## src/rtl/ge_program_sequencer.sv

```systemverilog
// Register-machine executor: four WIDTH-bit registers seeded from the operands,
// transformed by a loaded program (one instruction per clock), result via valid/ready.
module ge_program_sequencer #(
  parameter int WIDTH = 16,
  parameter int DEPTH = 32,
  parameter int AW    = $clog2(DEPTH)
) (
  input  logic             clk,
  input  logic             rst_n,
  input  logic             prog_we,
  input  logic [AW-1:0]    prog_addr,
  input  logic [7:0]       prog_data,
  input  logic [AW:0]      prog_len,
  input  logic             start,
  input  logic [WIDTH-1:0] a1,
  input  logic [WIDTH-1:0] a0,
  input  logic [WIDTH-1:0] b1,
  input  logic [WIDTH-1:0] b0,
  output logic             busy,
  output logic             out_valid,
  input  logic             out_ready,
  output logic [WIDTH-1:0] y3,
  output logic [WIDTH-1:0] y2,
  output logic [WIDTH-1:0] y1,
  output logic [WIDTH-1:0] y0
);

  typedef enum logic [1:0] {IDLE, EXEC, DONE} state_e;
  typedef enum logic [2:0] {
    OP_NOP, OP_MOV, OP_AND, OP_OR, OP_XOR, OP_LNOT, OP_BNOT, OP_HALT
  } opcode_e;

  state_e                    state_q, state_d;
  logic [AW-1:0]             pc_q, pc_d;
  logic [AW:0]               len_q, len_d;
  logic [3:0][WIDTH-1:0]     r_q, r_d;
  logic [3:0][WIDTH-1:0]     opnd_q, opnd_d;
  logic [3:0][WIDTH-1:0]     y_q, y_d;

  logic [7:0]                ram [DEPTH];

  logic [7:0]                instr;
  opcode_e                   opcode;
  logic [1:0]                dst;
  logic [2:0]                src;
  logic [WIDTH-1:0]          src_val;
  logic [WIDTH-1:0]          alu_res;
  logic                      alu_wr;
  logic [AW:0]               pc_inc;
  logic [AW:0]               len_clamped;
  logic [3:0][WIDTH-1:0]     start_vals;

  // Program RAM has no reset so a loaded program survives rst_n.
  always_ff @(posedge clk) begin
    if (prog_we && (state_q == IDLE)) begin
      ram[prog_addr] <= prog_data;
    end
  end

  assign instr      = ram[pc_q];
  assign opcode     = opcode_e'(instr[7:5]);
  assign dst        = instr[4:3];
  assign src        = instr[2:0];
  assign src_val    = src[2] ? opnd_q[src[1:0]] : r_q[src[1:0]];
  assign pc_inc     = {1'b0, pc_q} + (AW+1)'(1);
  assign start_vals = {b1, b0, a1, a0};

  assign len_clamped = (prog_len > (AW+1)'(DEPTH)) ? (AW+1)'(DEPTH) : prog_len;

  always_comb begin
    alu_res = r_q[dst];
    alu_wr  = 1'b1;
    unique case (opcode)
      OP_MOV:  alu_res = src_val;
      OP_AND:  alu_res = r_q[dst] & src_val;
      OP_OR:   alu_res = r_q[dst] | src_val;
      OP_XOR:  alu_res = r_q[dst] ^ src_val;
      OP_LNOT: alu_res = WIDTH'(src_val == '0);
      OP_BNOT: alu_res = ~src_val;
      default: alu_wr  = 1'b0;
    endcase
  end

  always_comb begin
    state_d = state_q;
    pc_d    = pc_q;
    len_d   = len_q;
    r_d     = r_q;
    opnd_d  = opnd_q;
    y_d     = y_q;
    unique case (state_q)
      IDLE: begin
        if (start) begin
          opnd_d = start_vals;
          r_d    = start_vals;
          pc_d   = '0;
          len_d  = len_clamped;
          if (len_clamped == '0) begin
            y_d     = start_vals;
            state_d = DONE;
          end else begin
            state_d = EXEC;
          end
        end
      end
      EXEC: begin
        if (alu_wr) begin
          r_d[dst] = alu_res;
        end
        pc_d = pc_inc[AW-1:0];
        // The result register captures the post-instruction values of this same edge.
        if ((pc_inc == len_q) || (opcode == OP_HALT)) begin
          y_d     = r_d;
          state_d = DONE;
        end
      end
      DONE: begin
        if (out_ready) begin
          state_d = IDLE;
        end
      end
      default: state_d = IDLE;
    endcase
  end

  always_ff @(posedge clk or negedge rst_n) begin
    if (!rst_n) begin
      state_q <= IDLE;
      pc_q    <= '0;
      len_q   <= '0;
      r_q     <= '0;
      opnd_q  <= '0;
      y_q     <= '0;
    end else begin
      state_q <= state_d;
      pc_q    <= pc_d;
      len_q   <= len_d;
      r_q     <= r_d;
      opnd_q  <= opnd_d;
      y_q     <= y_d;
    end
  end

  assign busy      = (state_q != IDLE);
  assign out_valid = (state_q == DONE);
  assign y3        = y_q[3];
  assign y2        = y_q[2];
  assign y1        = y_q[1];
  assign y0        = y_q[0];

endmodule

```

## config.mk

```make
export PLATFORM = ihp-sg13g2
export DESIGN_NAME = ge_program_sequencer
export DESIGN_NICKNAME = d
export VERILOG_FILES = /design/src/rtl/ge_program_sequencer.sv
export SDC_FILE = /design/constraint.sdc
export NUM_CORES = 1
export LEC_CHECK = 0
export BUFFER_PORTS_ARGS = -buffer_cell sg13g2_buf_2
export CAP_MARGIN = 20
export CORE_MARGIN = 22
export CORE_UTILIZATION = 55
export DETAILED_ROUTE_END_ITERATION = 10
export MAX_ROUTING_LAYER = Metal4
export PLACE_DENSITY = 0.75
export SLEW_MARGIN = 20
export SYNTH_ARGS = -nofsm -noshare
export SYNTH_HDL_FRONTEND = slang
export SYNTH_SLANG_ARGS = --single-unit
```

## constraint.sdc

```tcl
create_clock -name clk -period 2.87 [get_ports clk]
set_clock_uncertainty 0.05 [all_clocks]
set_input_delay 0.4305 -clock clk [delete_from_list [all_inputs] [get_ports clk]]
set_output_delay 0.4305 -clock clk [all_outputs]
set_load 0.02 [all_outputs]
```

==> qor.yml, run 1 <==
global_route:
  grt_max_degree: 17
  grt_pass1_vias: 19300
  antenna_found_initial: 0
  grt_pass1_wl_um: 146000
  overflow: 0
  grt_use_total_pct: 15.9
logic_synthesis:
  syn_inst: 2242
  synth_area_um2: 45300
  synth.ff_latch_count: 461
  ys_warn_count: 1
  syn_area_per_cell_um2: 20.2
  synth_top_area_share_pct: 49.8
  ys.flop_type: "dfrbpq_1"
  ys_types: 40
  yosysTopAreaCell: "dfrbpq_1"
  yosys-top-cells-area: "dfrbpq_1, mux2_1, mux4_1"
  yosysSeqAreaShare_pct: 49.8
status:
  violations: "fanout limit"
  status: "finished with violations"
placement:
  place_ws_ns: -0.0675
  hpwl_um: 74500
  port_buffers: 153
  dpl_cell_area_um2: 48100
  routabilityCongestion: 0.652
sta:
  rsz0062_at_grt: "no"
  fin_ws_ns: 0.106
  fin_setup_tns_ns: 0
  fmax_mhz: 362
  worst_pin_slew_ns: 0.718
  fin_crit_sh_pct: 96.3
  setup_viol: 0
  slew-limit-headroom_pct: 71.4
  fin_crit_ns: 2.76
  hold_violations: 0
  drv_fanout: 1
  slew_violations: 0
detailed_routing:
  wl_per_cell_um: 35.3
  wl_metal4_um: 5170
  dr.pass1.iters: 5
  vias_per_cell: 6.79
  top_layer_used: "Metal4"
  ant_nets: 0
  wl_metal2_um: 48800
  drc_errors: 0
  drt_iter0_markers: 1078
  wl_metal3_um: 44100
  totalWireLength_um: 98000
  vias: 18900
floorplanning:
  io_pins: 154
  core-area_um2: 81200
  start_util_pct: 55.8
  dieArea_um2: 110000
  tap_cells: 0
  std_cell_rows: 75
  die_w_um: 331
  die_h_um: 331
power:
  ir_worst_vdd_uv: 3760
  p_leak_nw: 2220
  power.total_mw: 15.0
  p_per_area_nw_per_um2: 289
clock_tree:
  clock_path_buffers: 3
  numCtsBuffers: 75
  clkSinkCount: 461
  cts_root_buf: "buf_16"
  cts_tree: "done"
  clk_latency_ns: 0.32
  cts-htree-levels: 4
  clk_pin_slew_ns: 0.02
setup_path:
  cpPeakStageDelay_ns: 0.26
  cp_data_arrival_time_ns: 2.90
  cp_num_cells: 15
  cp_top_family: "multiplexers"
  crit_type: "reg2reg"
  critPathSlowestCell: "mux4_1"
  worstReg2RegEnd: "y1[14]"
  cp-endpoint: "y1[14]"
  crit_buf_inv: 5
  worst_setup_path_start_kind: "register"
  cp.required_ns: 3.01
  crit_path_cell_trace: "buf_8 -> buf_8 -> buf_8 -> mux4_1 -> mux4_1 -> mux2_2 -> buf_2 -> mux4_1 -> nor2_2 -> and3_1 -> nor4_2 -> buf_1 -> nand3_1 -> a22oi_1 -> a21oi_1"
  crit_path_end_kind: "register"
  startpoint: "pc_q[2]"
  path_max_fanout: 8
  regToRegSetupSlack_ns: 0.11
  r2r_start: "pc_q[2]"
  reg2reg_depth: 15
final_layout:
  antenna_cells: 0
  layout.nets: 2859
  multi_input_area_um2: 19100
  drive_gt1_share_pct: 12.4
  fin_util_pct: 64.1
  final_area_um2: 52000
  fill_cells: 3714
  seqCellArea_um2: 22600
  area_growth_pct: 14.8
worst_hold_path:
  hp-class: "reg2reg"
run:
  cap_violations: 0
-- worst reg2reg max path, delay by kind of cell, from the launching register on --
family / cells / stage delay [ns]
AO/OA/AOI/OAI: 2 / 0.30
buffers and inverters: 5 / 0.64
flip-flops: 1 / 0.25
multiplexers: 4 / 0.94
AND/OR/NAND/NOR: 4 / 0.45
-- repair_timing --
action,in CTS,in global routing
setup endpoints to repair,27,105
resized for setup,7,17
endpoints found under the hold margin,0,0
hold buffers,0,0
pin swaps,2,13
setup buffers,0,11
-- kinds of logic after synthesis --
kind of cell / Yosys count / share of synthesized area, %
buffers and inverters: 389 / 8.10
multiplexers: 482 / 23.1
XOR/XNOR: 4 / 0.128
AND/OR/NAND/NOR: 448 / 8.73
AO/OA/AOI/OAI: 457 / 10.1
other: 1 / 0.0160
flip-flops: 461 / 49.8
-- per-stage QoR --
step	hold WS [ns]	cells
3_3_place_gp	0.234	2683
4_1_cts	0.199	2765
5_1_grt	0.213	2776
3_5_place_dp	0.238	2683
2_1_floorplan	0.220	2497
6_report	0.248	2776
-- cells in the mapped netlist (4+ instances only) --
library cell    n
dfrbpq_1      461
mux2_1        394
o21ai_1       165
buf_1         146
a21oi_1       145
nor2_1        126
inv_1         123
nand2_1       101
a22oi_1        88
mux4_1         86
buf_2          58
nand3_1        45
and2_1         35
a221oi_1       32
nand2b_1       32
buf_4          30
a21o_1         24
nor2b_1        24
buf_8          20
nand4_1        13
nor3_1         13
nand3b_1       12
buf_16         11
nor4_2         10
nor4_1          7
nor2_2          6
or2_1           6
or3_1           4
-- where the power goes --
group          internal [mW]  switching (mW)
Clock                   4.12            2.00
Sequential              8.57          0.0154
Combinational         0.0938           0.214
Total                   12.8            2.23
-- state kept, by name, summed over array words and instances (netlist names), 6 cells and up --
signal and count:
ram 256, opnd_q 64, r_q 64, y0 16, y1 16, y2 16
y3 16, len_q 6
-- worst min-delay path by stage --
stage	startpoint	end	slack [ns]	depth (start not counted)
3_5_place_dp	y3[13]	y3[13]	0.24	2
2_1_floorplan	len_q[0]	len_q[0]	0.22	2
4_1_cts	b1[2]	opnd_q[50]	0.20	3
3_3_place_gp	len_q[1]	len_q[1]	0.23	2
6_report	y2[13]	y2[13]	0.25	2
5_1_grt	a1[2]	opnd_q[18]	0.21	3
-- routing by layer --
layer   up-vias  global-route usage [%]
Metal2     8927                    27.8
Metal1     9197                       -
Metal4        0                   0.624
Metal3      727                    18.5
Metal5        -                       -
-- layout make-up --
cell class	count	share of cell area, %
Timing Repair Buffer	462	7.92
Tie cell	256	3.57
Sequential cell	461	43.4
Inverter	124	1.30
Clock buffer	82	7.11
Multi-Input combinational cell	1391	36.7
-- cells in the final DEF, fill, tap and decap left out, types with 22 or more instances in the layout --
cell type | Yosys | routed
a221oi_1 | 32 | 32
buf_2 | 58 | 190
buf_8 | 20 | 23
nand2_1 | 101 | 101
and2_1 | 35 | 33
a21oi_1 | 145 | 143
nand3_1 | 45 | 45
buf_16 | 11 | 81
dfrbpq_1 | 461 | 458
nor2_1 | 126 | 126
tiehi | 1 | 256
a22oi_1 | 88 | 88
a21o_1 | 24 | 22
nand2b_1 | 32 | 32
inv_1 | 123 | 123
buf_1 | 146 | 241
nor2b_1 | 24 | 23
mux4_1 | 86 | 86
mux2_1 | 394 | 392
o21ai_1 | 165 | 165
(Power assumes the default switching activity.)
==> run 2, diff against run 1 <==
--- a/config.mk
+++ b/config.mk
@@ -12,6 +12,7 @@
 export DETAILED_ROUTE_END_ITERATION = 10
 export MAX_ROUTING_LAYER = Metal4
 export PLACE_DENSITY = 0.75
+export RECOVER_POWER = 25
 export SLEW_MARGIN = 20
 export SYNTH_ARGS = -nofsm -noshare
 export SYNTH_HDL_FRONTEND = slang
==> run 2 against run 1 <==
Compared with the run above: the flow still finishes with violations (fanout limit); sequential cell count is the same; die area is the same; non-clock buffer count is the same; clock-buffer cell count is the same; critical path depth is the same; first-iteration DRC count grew 0.37%; clock power is essentially flat; combinational power is essentially flat; utilization shrank 0.071 points; sequential share of layout area is essentially flat; critical path type unchanged.
==> qor.yml, run 2 (same netlist as run 1, synthesis figures left out) <==
setup_path:
  cp_num_cells: 15  # unchanged
  cpPeakStageDelay_ns: 0.26  # about the same
  critPathSlowestCell: "mux4_1"
  path_max_fanout: 8  # unchanged
  worst_setup_path_start_kind: "register"
  reg2reg_depth: 15  # unchanged
  cp.required_ns: 3.01  # about the same
  cp_data_arrival_time_ns: 2.90  # about the same
  cp_top_family: "multiplexers"
  crit_path_cell_trace: "buf_8 -> buf_8 -> buf_8 -> mux4_1 -> mux4_1 -> mux2_2 -> buf_2 -> mux4_1 -> nor2_2 -> and3_1 -> nor4_2 -> buf_1 -> nand3_1 -> a22oi_1 -> a21oi_1"
  crit_buf_inv: 5  # unchanged
  crit_path_end_kind: "register"
  crit_type: "reg2reg"
sta:
  slew_violations: 0  # unchanged
  fin_crit_sh_pct: 96.2  # about the same
  hold_violations: 0  # unchanged
  slew-limit-headroom_pct: 71.8  # +0.44 points
  fmax_mhz: 362  # about the same
  rsz0062_at_grt: "no"
  drv_fanout: 1  # unchanged
  fin_crit_ns: 2.76  # -0.00272 ns
  fin_setup_tns_ns: 0  # unchanged
  setup_viol: 0  # unchanged
  worst_pin_slew_ns: 0.707  # -0.0110 ns
detailed_routing:
  drc_errors: 0  # unchanged
  drt_iter0_markers: 1082  # +0.37%
  vias: 18800  # -0.21%
  vias_per_cell: 6.78  # -0.21%
  dr.pass1.iters: 4  # -1
  wl_per_cell_um: 35.3  # about the same
  ant_nets: 0  # unchanged
  totalWireLength_um: 97900  # about the same
clock_tree:
  cts_root_buf: "buf_16"
  cts_tree: "done"
  clkSinkCount: 461  # unchanged
  clk_latency_ns: 0.32  # about the same
  cts-htree-levels: 4  # unchanged
  clk_pin_slew_ns: 0.02  # about the same
  clock_path_buffers: 3  # unchanged
  numCtsBuffers: 75  # unchanged
floorplanning:
  std_cell_rows: 75  # unchanged
  start_util_pct: 55.8  # unchanged
  die_h_um: 331  # unchanged
  io_pins: 154  # unchanged
  core-area_um2: 81200  # unchanged
  die_w_um: 331  # unchanged
  dieArea_um2: 110000  # unchanged
  tap_cells: 0  # unchanged
global_route:
  grt_max_degree: 17  # unchanged
  grt_use_total_pct: 15.9  # unchanged
  antenna_found_initial: 0  # unchanged
  overflow: 0  # unchanged
  grt_pass1_wl_um: 146000  # unchanged
  grt_pass1_vias: 19300  # unchanged
power:
  ir_worst_vdd_uv: 3760  # about the same
  p_per_area_nw_per_um2: 289  # +0.12%
  p_leak_nw: 2220  # about the same
worst_hold_path:
  hp-class: "reg2reg"
  holdPathStages: 2  # unchanged
final_layout:
  drive_gt1_share_pct: 11.2  # -1.2 points
  largest_register: "ram"
  top_regs: "ram: 256 flops, opnd_q: 64 flops, r_q: 64 flops"
  antenna_cells: 0  # unchanged
  final_common_cell: "dfrbpq_1"
  largest_reg_flops: 256  # unchanged
  final_cell_mix: "dfrbpq_1, mux2_1, buf_1"
  final_area_um2: 52000  # -0.11%
  area_growth_pct: 14.7
  layout.nets: 2859  # unchanged
placement:
  routabilityCongestion: 0.652  # unchanged
  port_buffers: 153  # unchanged
  hpwl_um: 74500  # unchanged
  dpl_cell_area_um2: 48100  # unchanged
status:
  violations: "fanout limit"
  status: "finished with violations"
run:
  cap_violations: 0  # unchanged
run 2: changes by cell type in the layout (fill, tap and decap cells not counted):
cell	before	now
buf_1	241	273
buf_2	190	158
run 2: worst paths after layout:
kind,start,slack (ns),endpoint
worst max register to register,pc_q[2],0.11,y1[14]
worst min register to register,y2[11],0.25,y2[11]
min in group asynchronous,rst_n,0.55,y3[5]
max in group asynchronous,rst_n,1.53,r_q[62]
worst max-delay path,pc_q[2],0.11,y1[14]
worst min-delay path,y2[11],0.25,y2[11]
run 2: worst register-to-register path, stage delays in order, from the launching register on:
cell and delay (ns):
dfrbpq_2 0.25, buf_8 0.12, buf_8 0.11, buf_8 0.11
mux4_1 0.25, mux4_1 0.20, mux2_2 0.23, buf_2 0.14
mux4_1 0.26, nor2_2 0.05, and3_1 0.10, nor4_2 0.16
buf_1 0.16, nand3_1 0.14, a22oi_1 0.19, a21oi_1 0.11
run 2: power breakdown:
part | switching (mW) | internal [mW]
logic | 0.214 | 0.0935
registers | 0.0153 | 8.57
clock network | 2.01 | 4.12
total | 2.24 | 12.8
run 2: routing by layer:
metal   wire [um]  global-route usage (%)  vias to the layer above
Metal1          -                       -                     9202
Metal2      49100                    27.8                     8912
Metal3      44000                    18.5                      698
Metal4       4860                   0.624                        0
Metal5          0                       -                        -
run 2: stage by stage:
| step | power, mW | util, % | setup slack, ns | instances | hold slack, ns |
|---|---|---|---|---|---|
| final | 15.0 | 64.0 | 0.109 | 2776 | 0.246 |
| after global routing | 15.3 | 64.0 | 0.00295 | 2776 | 0.213 |
| after CTS | 15.0 | 63.8 | 0.00857 | 2765 | 0.199 |
| after detailed placement | 8.94 | 59.2 | -0.0675 | 2683 | 0.238 |
| after global placement | 8.93 | 59.2 | 0.00165 | 2683 | 0.234 |
| after floorplan | 8.78 | - | 0.677 | 2497 | 0.220 |
run 2: timing repair:
item / CTS / global route
hold buffers: 0 / 0
pin swaps: 2 / 13
resized for setup: 7 / 17
endpoints found under the setup margin: 27 / 105
setup buffers: 0 / 11
run 2: layout make-up:
cell class | count | area [um^2]
clock buffers | 82 | 3700
fillers | 3721 | 29300
inverters | 124 | 677
multi-input cells | 1391 | 19100
flip-flops and latches | 461 | 22600
tie cells | 256 | 1860
repair buffers | 462 | 4060
==> run 3, diff against run 2 <==
==> constraint.sdc (replaced) <==
create_clock -name clk -period 2.87 [get_ports clk]
set_clock_uncertainty 0.05 [all_clocks]
set_input_delay 0 -clock clk [delete_from_list [all_inputs] [get_ports clk]]
set_output_delay 0 -clock clk [all_outputs]
set_load 0.02 [all_outputs]
==> run 3 against run 2 <==
Compared with the run above: the run still ends with fanout limit unresolved; via count rose by 2.6%; final cell count rose by 3.0%; sequential share of layout area fell by 1.1 points; first-iteration DRC count rose by 11%; sequential cell count did not move; sequential power barely moved; hold slack got worse by 0.17 ns; register-to-register slack barely moved; setup slack got worse by 0.0079 ns; critical path type unchanged; largest cell class unchanged; highest routed layer unchanged.
==> qor.yml, run 3 (same netlist as run 1, synthesis figures left out) <==
status:
  status: "finished with violations"
  violations: "fanout limit"
setup_path:
  cpPeakStageDelay_ns: 0.27  # about the same
  crit_path_cell_trace: "buf_8 -> inv_2 -> buf_1 -> mux2_2 -> nand4_1 -> a21oi_2 -> a21o_2 -> a22oi_1 -> buf_1 -> a21oi_1 -> nand4_1 -> nor4_2 -> nor4_2 -> buf_2 -> a221oi_1"
  critPathSlowestCell: "dfrbpq_2"
  cp.required_ns: 2.98  # -0.03 ns
  crit_path_end_kind: "register"
  worst_setup_path_start_kind: "register"
  crit_type: "reg2reg"
  cp_top_family: "compound AO/OA/AOI/OAI gates"
  crit_buf_inv: 5  # unchanged
  path_max_fanout: 8  # unchanged
  cp_data_arrival_time_ns: 2.88  # -0.02 ns
global_route:
  grt_use_total_pct: 16.1  # +0.25 points
  grtUsagemetal3_pct: 18.4  # -0.14 points
  use_metal2_pct: 28.9  # +1.1 points
  grt_pass1_vias: 19600  # +1.4%
  grt_pass1_wl_um: 149000  # +1.8%
  grtUsagemetal4_pct: 0.522  # -0.10 points
  grt_max_degree: 17  # unchanged
  antenna_found_initial: 0  # unchanged
  overflow: 0  # unchanged
  busiest_layer: "Metal2"
power:
  p_per_area_nw_per_um2: 283  # -2.0%
  sw_frac_of_total_pct: 14.9  # about the same
  cellInternalPower_mw: 12.8  # +0.48%
  power.share.sequential_pct: 56.9  # -0.2 points
  comb_power_share_pct: 2.5  # +0.4 points
  p_leak_nw: 2150  # -2.8%
  power.total_mw: 15.1  # +0.48%
  clockPowerShare_pct: 40.6  # -0.2 points
  ir_worst_vdd_uv: 6700  # +78%
  p_switching_mw: 2.25  # +0.45%
detailed_routing:
  drc_errors: 0  # unchanged
  wl_metal3_um: 43700  # -0.71%
  dr.pass1.iters: 6  # +2
  vias_per_cell: 6.75  # -0.39%
  vias: 19300  # +2.6%
  ant_nets: 0  # unchanged
  totalWireLength_um: 99100  # +1.2%
  wl_per_cell_um: 34.6  # -1.8%
  drt_iter0_markers: 1206  # +11%
  wl_metal4_um: 5360  # +10%
  wl_metal2_um: 50000  # +2.0%
final_layout:
  fin_util_pct: 65.6  # +1.6 points
  largest_reg_flops: 256  # unchanged
  largest_register: "ram"
  drive_gt1_share_pct: 9.55  # -1.7 points
  fill_cells: 3662  # -1.6%
  final_common_cell: "dfrbpq_1"
  antenna_cells: 0  # unchanged
  fin_cells: 2860  # +3.0%
  final_cell_mix: "dfrbpq_1, mux2_1, buf_1"
  area_growth_pct: 17.6
  layout.nets: 2943  # +2.9%
  top_regs: "ram: 256 flops, opnd_q: 64 flops, r_q: 64 flops"
  final_area_um2: 53300  # +2.5%
sta:
  hold_violations: 0  # unchanged
  rsz0062_at_grt: "no"
  fin_crit_sh_pct: 96.5  # +0.27 points
  drv_fanout: 1  # unchanged
  fin_setup_tns_ns: 0  # unchanged
  slew-limit-headroom_pct: 71.8  # about the same
  fmax_mhz: 361  # -0.28%
  setup_viol: 0  # unchanged
  fin_hold_ws_ns: 0.0744  # -0.172 ns
  fin_ws_ns: 0.101  # -0.00785 ns
  fin_crit_ns: 2.77  # +0.00785 ns
  slew_violations: 0  # unchanged
  worst_pin_slew_ns: 0.708  # +0.000976 ns
placement:
  place_ws_ns: -0.0491  # +0.0184 ns
  place_inst: 2681  # -0.075%
  hpwl_um: 73700  # -1.0%
  routabilityCongestion: 0.627  # -3.8%
  port_buffers: 153  # unchanged
  dpl_cell_area_um2: 48100  # about the same
floorplanning:
  die_h_um: 331  # unchanged
  die_w_um: 331  # unchanged
  std_cell_rows: 75  # unchanged
  dieArea_um2: 110000  # unchanged
  core-area_um2: 81200  # unchanged
  start_util_pct: 55.8  # unchanged
  io_pins: 154  # unchanged
  tap_cells: 0  # unchanged
clock_tree:
  numCtsBuffers: 75  # unchanged
  cts_root_buf: "buf_16"
  clock_path_buffers: 3  # unchanged
  cts-htree-levels: 4  # unchanged
  clk_latency_ns: 0.32  # about the same
  clkSinkCount: 461  # unchanged
  clk_pin_slew_ns: 0.03  # about the same
  cts_tree: "done"
run:
  cap_violations: 0  # unchanged
worst_hold_path:
  hp-class: "in2reg"
-- run 3: power by group through the flow --
stage	registers, mW	clock network [mW]	logic (mW)
after floorplan	8.64	0	0.143
after global placement	8.64	0	0.281
after detailed placement	8.64	0	0.288
after CTS	8.58	6.13	0.361
after global routing	8.58	6.37	0.409
final	8.58	6.13	0.377
-- run 3: layout make-up --
cell class                 instances  area [um^2]  share of cell area (%)
sequential                       461        22600                    42.4
multi-input combinational       1391        19100                    35.8
timing repair buffer             546         5390                    10.1
clock buffer                      82         3700                    6.94
tie                              256         1860                    3.49
inverter                         124          677                    1.27
-- run 3: path summary, 6_finish.rpt --
check,cells after the start,start,end,slack (ns)
max in group asynchronous,6,rst_n,opnd_q[46],1.42
min in group asynchronous,3,rst_n,y3[5],0.50
setup / recovery,15,pc_q[0],r_q[32],0.10
setup reg to reg,15,pc_q[0],r_q[32],0.10
hold / removal,4,start,r_q[30],0.07
hold reg to reg,2,y1[7],y1[7],0.24
-- run 3: worst min-delay path: cells and delay by family --
family | cells | cell delay [ns]
AOI/OAI and AO/OA | 1 | 0.10
buffers and inverters | 1 | 0.06
and+or+nand+nor | 2 | 0.22
-- run 3: timing repair --
action / CTS / global route
hold endpoints to repair: 262 / 0
setup buffers: 5 / 8
pin swaps: 4 / 10
endpoints found under the setup margin: 29 / 120
hold buffers: 84 / 0
resized for setup: 4 / 17
-- run 3: metal layers --
metal / up-vias / share of wire (%)
Metal5: - / 0
Metal3: 783 / 44
Metal4: 0 / 5.4
Metal1: 9370 / -
Metal2: 9153 / 50
